<file path="src/rtl/noc_pkg.sv">
// noc_pkg: shared defaults for the NoC virtual-channel input port.
//   NOC_DATA_W / NOC_DEPTH / NOC_NUM_VC : default flit width, per-VC depth,
//                                         number of virtual channels
//   flit_t                              : flit type at the default width
package noc_pkg;

    localparam int unsigned NOC_DATA_W = 16;
    localparam int unsigned NOC_DEPTH  = 4;
    localparam int unsigned NOC_NUM_VC = 2;

    typedef logic [NOC_DATA_W-1:0] flit_t;

endpackage

</file>
<file path="src/rtl/noc_rr_arbiter.sv">
// noc_rr_arbiter: round-robin selector over NUM_VC request lines.
//   clk, rst        : clock, synchronous active-high reset
//   i_req           : per-VC request (VC non-empty)
//   i_advance       : a grant was consumed this cycle; remember it as last grant
//   o_grant         : granted VC index (0 when nothing requested)
//   o_grant_valid   : at least one request present
// The search starts one past the last consumed grant, so the grant only
// moves on a consumed grant or when a higher-priority VC starts requesting.
module noc_rr_arbiter
    import noc_pkg::*;
#(
    parameter int unsigned NUM_VC = NOC_NUM_VC
) (
    input  logic                      clk,
    input  logic                      rst,
    input  logic [NUM_VC-1:0]         i_req,
    input  logic                      i_advance,
    output logic [$clog2(NUM_VC)-1:0] o_grant,
    output logic                      o_grant_valid
);

    localparam int unsigned VC_W = $clog2(NUM_VC);

    logic [VC_W-1:0] r_last_grant;

    always_comb begin
        o_grant       = '0;
        o_grant_valid = 1'b0;
        for (int unsigned i = 1; i <= NUM_VC; i++) begin
            if (!o_grant_valid && i_req[(32'(r_last_grant) + i) % NUM_VC]) begin
                o_grant       = VC_W'((32'(r_last_grant) + i) % NUM_VC);
                o_grant_valid = 1'b1;
            end
        end
    end

    always_ff @(posedge clk) begin
        if (rst) begin
            r_last_grant <= VC_W'(NUM_VC - 1);
        end else if (i_advance && o_grant_valid) begin
            r_last_grant <= o_grant;
        end
    end

endmodule

</file>
<file path="src/rtl/noc_vc_input_port.sv">
// noc_vc_input_port: NoC router input port with one circular FIFO per virtual
// channel, round-robin output selection and one-cycle credit return.
//   clk, rst      : clock, synchronous active-high reset
//   data_i, vc_i  : incoming flit and its target VC
//   write_en_i    : write request (dropped if the target VC is full)
//   ready_i       : downstream accepts data_o/vc_o this cycle
//   data_o, vc_o  : head flit of the granted VC and that VC (0 when idle)
//   valid_o       : some VC holds a flit
//   credit_o      : pulse the cycle after each pop, credit_vc_o = popped VC
//   full_o        : per-VC full flags
// Optional (macro NOC_INPORT_ERR_STATUS_EN):
//   overflow_o    : sticky, a write was dropped
//   underflow_o   : sticky, ready_i was high with nothing valid
module noc_vc_input_port
    import noc_pkg::*;
#(
    parameter int unsigned DATA_W = NOC_DATA_W,
    parameter int unsigned DEPTH  = NOC_DEPTH,
    parameter int unsigned NUM_VC = NOC_NUM_VC
) (
    input  logic                      clk,
    input  logic                      rst,
    input  logic [DATA_W-1:0]         data_i,
    input  logic [$clog2(NUM_VC)-1:0] vc_i,
    input  logic                      write_en_i,
    input  logic                      ready_i,
    output logic [DATA_W-1:0]         data_o,
    output logic [$clog2(NUM_VC)-1:0] vc_o,
    output logic                      valid_o,
    output logic                      credit_o,
    output logic [$clog2(NUM_VC)-1:0] credit_vc_o,
    output logic [NUM_VC-1:0]         full_o
`ifdef NOC_INPORT_ERR_STATUS_EN
    ,
    output logic                      overflow_o,
    output logic                      underflow_o
`endif
);

    localparam int unsigned VC_W  = $clog2(NUM_VC);
    localparam int unsigned PTR_W = $clog2(DEPTH);
    localparam int unsigned CNT_W = $clog2(DEPTH + 1);

    logic [DATA_W-1:0] r_mem    [NUM_VC][DEPTH];
    logic [PTR_W-1:0]  r_wr_ptr [NUM_VC];
    logic [PTR_W-1:0]  r_rd_ptr [NUM_VC];
    logic [CNT_W-1:0]  r_count  [NUM_VC];
    logic              r_credit;
    logic [VC_W-1:0]   r_credit_vc;

    logic [NUM_VC-1:0] w_req;
    logic [NUM_VC-1:0] w_wr_vec;
    logic [NUM_VC-1:0] w_rd_vec;
    logic [VC_W-1:0]   w_grant;
    logic              w_valid;
    logic              w_pop;
    logic              w_wr_ok;

    // Requests are masked during reset so nothing is presented or popped
    // while the FIFOs are being cleared.
    always_comb begin
        w_req = '0;
        for (int unsigned v = 0; v < NUM_VC; v++) begin
            w_req[v] = !rst && (r_count[v] != '0);
        end
    end

    noc_rr_arbiter #(
        .NUM_VC (NUM_VC)
    ) u_arb (
        .clk           (clk),
        .rst           (rst),
        .i_req         (w_req),
        .i_advance     (w_pop),
        .o_grant       (w_grant),
        .o_grant_valid (w_valid)
    );

    // Fullness is judged on the pre-pop count: a same-cycle pop does not
    // make room for a write into a full VC.
    always_comb begin
        w_pop    = w_valid && ready_i;
        w_wr_ok  = write_en_i && !rst && (32'(vc_i) < NUM_VC)
                   && (r_count[vc_i] != CNT_W'(DEPTH));
        w_wr_vec = '0;
        w_rd_vec = '0;
        for (int unsigned v = 0; v < NUM_VC; v++) begin
            w_wr_vec[v] = w_wr_ok && (vc_i == VC_W'(v));
            w_rd_vec[v] = w_pop && (w_grant == VC_W'(v));
        end
    end

    always_comb begin
        valid_o     = w_valid;
        data_o      = w_valid ? r_mem[w_grant][r_rd_ptr[w_grant]] : '0;
        vc_o        = w_valid ? w_grant : '0;
        credit_o    = r_credit;
        credit_vc_o = r_credit_vc;
        full_o      = '0;
        for (int unsigned v = 0; v < NUM_VC; v++) begin
            full_o[v] = !rst && (r_count[v] == CNT_W'(DEPTH));
        end
    end

    always_ff @(posedge clk) begin
        for (int unsigned v = 0; v < NUM_VC; v++) begin
            if (w_wr_vec[v]) begin
                r_mem[v][r_wr_ptr[v]] <= data_i;
            end
        end
    end

    always_ff @(posedge clk) begin
        if (rst) begin
            for (int unsigned v = 0; v < NUM_VC; v++) begin
                r_wr_ptr[v] <= '0;
                r_rd_ptr[v] <= '0;
                r_count[v]  <= '0;
            end
        end else begin
            for (int unsigned v = 0; v < NUM_VC; v++) begin
                if (w_wr_vec[v]) begin
                    r_wr_ptr[v] <= r_wr_ptr[v] + PTR_W'(1);
                end
                if (w_rd_vec[v]) begin
                    r_rd_ptr[v] <= r_rd_ptr[v] + PTR_W'(1);
                end
                case ({w_wr_vec[v], w_rd_vec[v]})
                    2'b10:   r_count[v] <= r_count[v] + CNT_W'(1);
                    2'b01:   r_count[v] <= r_count[v] - CNT_W'(1);
                    default: r_count[v] <= r_count[v];
                endcase
            end
        end
    end

    always_ff @(posedge clk) begin
        if (rst) begin
            r_credit    <= 1'b0;
            r_credit_vc <= '0;
        end else begin
            r_credit    <= w_pop;
            r_credit_vc <= w_pop ? w_grant : '0;
        end
    end

`ifdef NOC_INPORT_ERR_STATUS_EN
    logic r_overflow;
    logic r_underflow;

    always_ff @(posedge clk) begin
        if (rst) begin
            r_overflow  <= 1'b0;
            r_underflow <= 1'b0;
        end else begin
            if (write_en_i && !w_wr_ok) begin
                r_overflow <= 1'b1;
            end
            if (ready_i && !w_valid) begin
                r_underflow <= 1'b1;
            end
        end
    end

    assign overflow_o  = r_overflow;
    assign underflow_o = r_underflow;
`endif

endmodule
</file>
<file path="config.mk">
export PLATFORM = ihp-sg13g2
export DESIGN_NAME = noc_vc_input_port
export DESIGN_NICKNAME = d
export VERILOG_FILES = /design/src/rtl/noc_pkg.sv /design/src/rtl/noc_rr_arbiter.sv /design/src/rtl/noc_vc_input_port.sv
export SDC_FILE = /design/constraint.sdc
export NUM_CORES = 1
export LEC_CHECK = 0
export ABC_AREA = 1
export ABC_CLOCK_PERIOD_IN_PS = 1500
export BUFFER_PORTS_ARGS = -buffer_cell sg13g2_buf_2
export CAP_MARGIN = 20
export CELL_PAD_IN_SITES_DETAIL_PLACEMENT = 1
export CELL_PAD_IN_SITES_GLOBAL_PLACEMENT = 2
export CORE_ASPECT_RATIO = 1.2
export CORE_MARGIN = 20
export CORE_UTILIZATION = 40
export DETAILED_ROUTE_END_ITERATION = 16
export GPL_ROUTABILITY_DRIVEN = 0
export PLACE_DENSITY_LB_ADDON = 0.1
export SLEW_MARGIN = 20
export SYNTH_ARGS = -nofsm -noshare
export SYNTH_HDL_FRONTEND = slang
export SYNTH_SLANG_ARGS = --single-unit
</file>
<file path="constraint.sdc">
create_clock -name clk -period 1.5 [get_ports clk]
set_input_delay 0.15 -clock clk [delete_from_list [all_inputs] [get_ports clk]]
set_output_delay 0.15 -clock clk [all_outputs]
set_load 0.02 [all_outputs]
</file>
# Word-level counts from Yosys, hierarchy flattened
# Memory sizes are Yosys's and may differ from the RTL's.
# Cells that the tools add are included.
# word_totals
regBits	3
ramBits	142
n_memories	4
in_bits	21
wordCells	134
output_inout_bits	22
# memory_table
memory	depth	width	rd	rd_clocked_by_memory_dff	wr	line	text
r_mem	2	64	1	0	1	noc_vc_input_port.sv:44	logic [DATA_W-1:0] r_mem [NUM_VC][DEPTH];
r_count	2	3	3	0	2	noc_vc_input_port.sv:47	logic [CNT_W-1:0] r_count [NUM_VC];
r_rd_ptr	2	2	3	0	2	noc_vc_input_port.sv:46	logic [PTR_W-1:0] r_rd_ptr [NUM_VC];
r_wr_ptr	2	2	2	0	2	noc_vc_input_port.sv:45	logic [PTR_W-1:0] r_wr_ptr [NUM_VC];
# op_classes
n_reduce_logical	23
addsub	10
mux	64
n_eq_ne	7
bitwise_logic	16
magnitude_cmp	7
# op_table
cell	count
2-to-1 mux 64 bit	4
2-to-1 mux 16 bit	5
demux 16 bit (select 2 bit)	2
OR reduction 64 bit	1
2-to-1 mux 1 bit	42
binary-select mux 16 bit (select 2 bit)	1
2-to-1 mux 3 bit	6
logical AND 1 bit	15
bitwise OR 1 bit	10
>= comparator 3 bit (second input constant)	3
inverter 2 -> 3 bit	3
adder 2 x 1 -> 2 bit (second input constant)	4
2-to-1 mux 2 bit	4
adder 3 x 1 -> 3 bit (second input constant)	2
equality test 3 bit (second input constant)	2
< comparator 3 x 1 -> 1 bit (second input constant)	2
nonzero test 3 bit	2
OR reduction 2 bit	3
subtractor 3 x 1 -> 3 bit (second input constant)	2
equality test 2 x 1 -> 1 bit (second input constant)	2
equality test 2 bit (second input constant)	2
< comparator 1 x 2 -> 1 bit (second input constant)	2
!= test 3 bit (second input constant)	1
inverter 1 bit	3
2 further kinds	4

# Logic depth before layout (Yosys ltp)
# logic_depth
ltp_word	17
mapped_depth	13
depth_no_buf	12

# Modules after synthesis
# A second synthesis with hierarchy kept.
# hier_totals
hier_cells	842
hier_area_um2	13187.0
# modules_own_cells
mod	seq_area_each_um2	n_inst	area_each_um2	cells_each
noc_vc_input_port	7054.4	1	13056.3	830
noc_rr_arbiter	49.0	1	130.6	12

# Least setup slack after synthesis
# Ideal clock, no wire load.
# synth_path
path_type	reg2out
start	mem r_count[0][0] in the netlist's numbering
end	out data_o[10]
setup_slack_ns	0.264
path_buffers	3
arrival_ns	1.086
required_time_ns	1.350
stages_incl_launch_ff	12
path_cell_list	dfrbpq_1 nor2_2 nand2_2 nand2_1 nand2_2 buf_8 o21ai_1 buf_4 inv_4 buf_4 nand3_1 nor2b_1
# synth_lines
item	line	text
start, declared	noc_vc_input_port.sv:47	
end, declared	noc_vc_input_port.sv:27	output logic [DATA_W-1:0] data_o,

==> impl_metrics.sql <==
INSERT INTO impl_metrics (metric_group, metric, value, unit) VALUES
('layout', 'diodes', '0', ''),
('yosys', 'syn_inst', '853', ''),
('timing', 'totalNegativeSetupSlack', '-5.11', 'ns'),
('timing', 'setup_repair_after_global_routing_missed_its_margin', 'true', ''),
('timing', 'tightestPinTransition', '0.239', 'ns'),
('setup_path', 'crit_arrival', '1.71', 'ns'),
('clock_network', 'clk_latency', '0.37', 'ns'),
('routing', 'drcViolationCount', '0', ''),
('clock_network', 'cts_made_buffers', '49', ''),
('setup_path', 'cell_type_with_the_highest_occurrence_count_on_the_critical_path', 'nand2_2', ''),
('floorplanning', 'num_io_pins', '43', ''),
('routing', 'remaining_antenna_violation_count_after_routing', '0', ''),
('layout', 'multi_input_comb_area', '4930', 'sq um'),
('yosys', 'syn_area', '13200', 'sq um'),
('timing', 'post_route_worst_hold_slack', '0.0200', 'ns'),
('setup_path', 'critPathKind', 'reg -> out', ''),
('timing', 'timing.final.crit_period', '1.86', 'ns'),
('timing', 'max_clock_freq', '0.538', 'GHz'),
('yosys', 'post_synth.cell_area_avg', '15.4', 'sq um'),
('clock_network', 'clk_transition_reported_paths', '0.03', 'ns'),
('timing', 'layout_setup_ws', '-0.358', 'ns'),
('global_route', 'antenna_found_initial', '0', ''),
('status', 'run_status', 'finished with violations', ''),
('yosys', 'yosys.area_share.xor_xnor', '0.00221', ''),
('yosys', 'synth_top_flop_cell', 'dfrbpq_1', ''),
('yosys', 'largest_cells_by_area_after_synthesis', 'dfrbpq_1 54%, a21oi_1 9.4%, o21ai_1 8.6%, nor2_1 5.1%, nand2_1 5.0%', ''),
('timing', 'final_max_slew_viol_count', '0', ''),
('routing', 'dr.first_iter.drc_count', '241', ''),
('setup_path', 'sort_of_element_at_the_end_of_the_critical_path', 'output port', ''),
('setup_path', 'timing.critical_path.fanout_max', '6', ''),
('status', 'violations', 'fanout limit, setup timing', ''),
('setup_path', 'max_stage_delay_cell_worst_path', 'dfrbpq_1', ''),
('pwr', 'power', '0.0167', 'W'),
('routing', 'vias', '6485', ''),
('routing', 'wire_per_inst', '25.1', 'um'),
('global_route', 'grt_use_metal2', '0.220', ''),
('yosys', 'synth_sequential_area_ratio', '0.540', ''),
('clock_network', 'ctsRootBufferMaster', 'buf_8', ''),
('routing', 'drt_pre_antenna_iters', '4', ''),
('clock_network', 'tritoncts_clock_tree', 'done', ''),
('yosys', 'synth.cells.most_frequent', '145 x dfrbpq_1, 137 x a21oi_1, 124 x o21ai_1', ''),
('yosys', 'synthSimpleGateAreaFrac', '0.187', ''),
('floorplanning', 'die_height', '239', 'um'),
('clock_network', 'h-tree-depth', '5', ''),
('timing', 'setup-violations-final', '16', ''),
('global_route', 'use_metal3', '0.125', ''),
('pwr', 'max-vdd-ir-drop', '14600', 'uV'),
('yosys', 'synth_area_leader_cell', 'dfrbpq_1', ''),
('global_route', 'grt_max_degree', '17', ''),
('timing', 'hold_viol_final', '0', ''),
('yosys', 'main_combinational_cell_family_by_area_after_synthesis', 'simple AND/OR/NAND/NOR gates', ''),
('routing', 'vias_per_cell', '5.40', ''),
('yosys', 'post-synth-top-count-cell', 'dfrbpq_1', ''),
('layout', 'regArea', '7110', 'sq um'),
('placed_design', 'port_buffers', '42', ''),
('yosys', 'synthesis.yosys.warnings', '1', ''),
('layout', 'syn_to_final_growth', '32.4', '%'),
('timing', 'timing.final.crit_share', '1.24', ''),
('worst_hold_path', 'min_path_type', 'in -> reg', ''),
('floorplanning', 'core_area', '31800', 'sq um'),
('timing', 'fin_worst_skew', '0.00483', 'ns'),
('timing', 'slew_headroom', '0.905', ''),
('floorplanning', 'floorplan.die_area', '49100', 'sq um'),
('setup_path', 'crit_required', '1.35', 'ns'),
('global_route', 'grt_overflow', '0', ''),
('yosys', 'netlist-cell-type-count', '26', ''),
('timing', 'fanout_violations', '1', ''),
('global_route', 'grt_first_pass_wirelength', '46600', 'um'),
('floorplanning', 'die_width', '206', 'um'),
('yosys', 'synth.mux.area_fraction', '0', ''),
('clock_network', 'ctsLongestPathBuffers', '3', '');
[timing repair]
| item | 4_1_cts | 5_1_grt |
|---|---|---|
| gates cloned | 0 | 0 |
| pin swaps | 4 | 7 |
| hold buffers | 16 | 0 |
| hold endpoints to repair | 48 | 0 |
| endpoints found under the setup margin | 18 | 24 |
| setup buffers | 8 | 13 |
| resized for setup | 30 | 14 |
[layout by cell type (no fill, tap or decap)]
cell type | synthesis | layout
nor3_1 | 1 | 1
xnor2_1 | 2 | 2
nor2b_2 | 0 | 4
buf_2 | 22 | 66
o21ai_1 | 124 | 124
nand3_1 | 38 | 38
a21oi_2 | 0 | 1
dfrbpq_1 | 145 | 144
nor2_2 | 7 | 10
inv_2 | 2 | 2
nand4_1 | 3 | 3
inv_1 | 89 | 104
nand2_2 | 3 | 6
inv_4 | 3 | 2
a21oi_1 | 137 | 136
buf_1 | 17 | 76
nor3_2 | 7 | 7
nand2b_2 | 10 | 10
a22oi_1 | 1 | 1
tiehi | 1 | 145
inv_16 | 0 | 1
nand2b_1 | 23 | 23
buf_8 | 6 | 56
nor2b_1 | 18 | 14
dlygate4sd3_1 | 0 | 16
nor2_1 | 93 | 90
dfrbpq_2 | 0 | 1
a21o_1 | 2 | 2
buf_16 | 1 | 18
buf_4 | 8 | 10
nand2_1 | 90 | 87
[per-stage QoR]
step | util | setup slack, ns | instances | instance area, sq um
3_3_place_gp | 0.476 | 0.00986 | 1102 | 15200
6_report | 0.547 | -0.358 | 1200 | 17400
4_1_cts | 0.542 | -0.361 | 1188 | 17300
3_5_place_dp | 0.476 | -0.0330 | 1102 | 15200
2_1_floorplan | - | 0.264 | 997 | 14200
5_1_grt | 0.547 | -0.518 | 1200 | 17400
[power by group]
group	total (W)	switching (W)	internal (W)
clock	0.00464	0.00145	0.00319
sequential	0.00731	0.000377	0.00694
combinational	0.00472	0.00257	0.00215
total	0.0167	0.00440	0.0123
[registers in the layout, summed over array words and instances, names as in the netlist]
signal	count
u_arb.r_last_grant	1
r_rd_ptr	4
r_wr_ptr	4
r_count	6
r_mem	128
credit_o	1
credit_vc_o	1
[path summary, 6_finish.rpt]
kind	end	start	slack, ns	cells after the start
min	credit_vc_o	ready_i	0.02	3
max reg2reg	r_count[0][2]	r_count[0][1]	0.12	12
min reg2reg	r_mem[0][8]	r_mem[0][8]	0.30	2
max	data_o[0]	r_count[0][1]	-0.36	14
[final cells by class]
type / count / share of cell area
clock buffer: 49 / 0.0864
sequential: 145 / 0.408
multi-input combinational: 559 / 0.283
inverter: 94 / 0.0319
tie: 145 / 0.0604
timing repair buffer: 193 / 0.126
clock inverter: 15 / 0.00469
[layer usage]
layer | share of wire | wire, um
Metal5 | 0.00046 | 14
Metal4 | 0.014 | 409
Metal3 | 0.42 | 12600
Metal2 | 0.57 | 17200
[cell families after synthesis]
| logic type | Yosys count |
|---|---|
| AO/OA/AOI/OAI | 264 |
| flip-flops | 145 |
| buffers and inverters | 148 |
| AND/OR/NAND/NOR | 293 |
| XOR/XNOR | 2 |
| other | 1 |
[worst max-delay path, delay by kind of cell (launching register included)]
family          cells  cell delay (ns)
flops               1             0.18
buf+inv             4             0.43
simple gates        9             0.59
compound gates      1             0.14
Note: power is estimated with default switching activity, not from simulation.
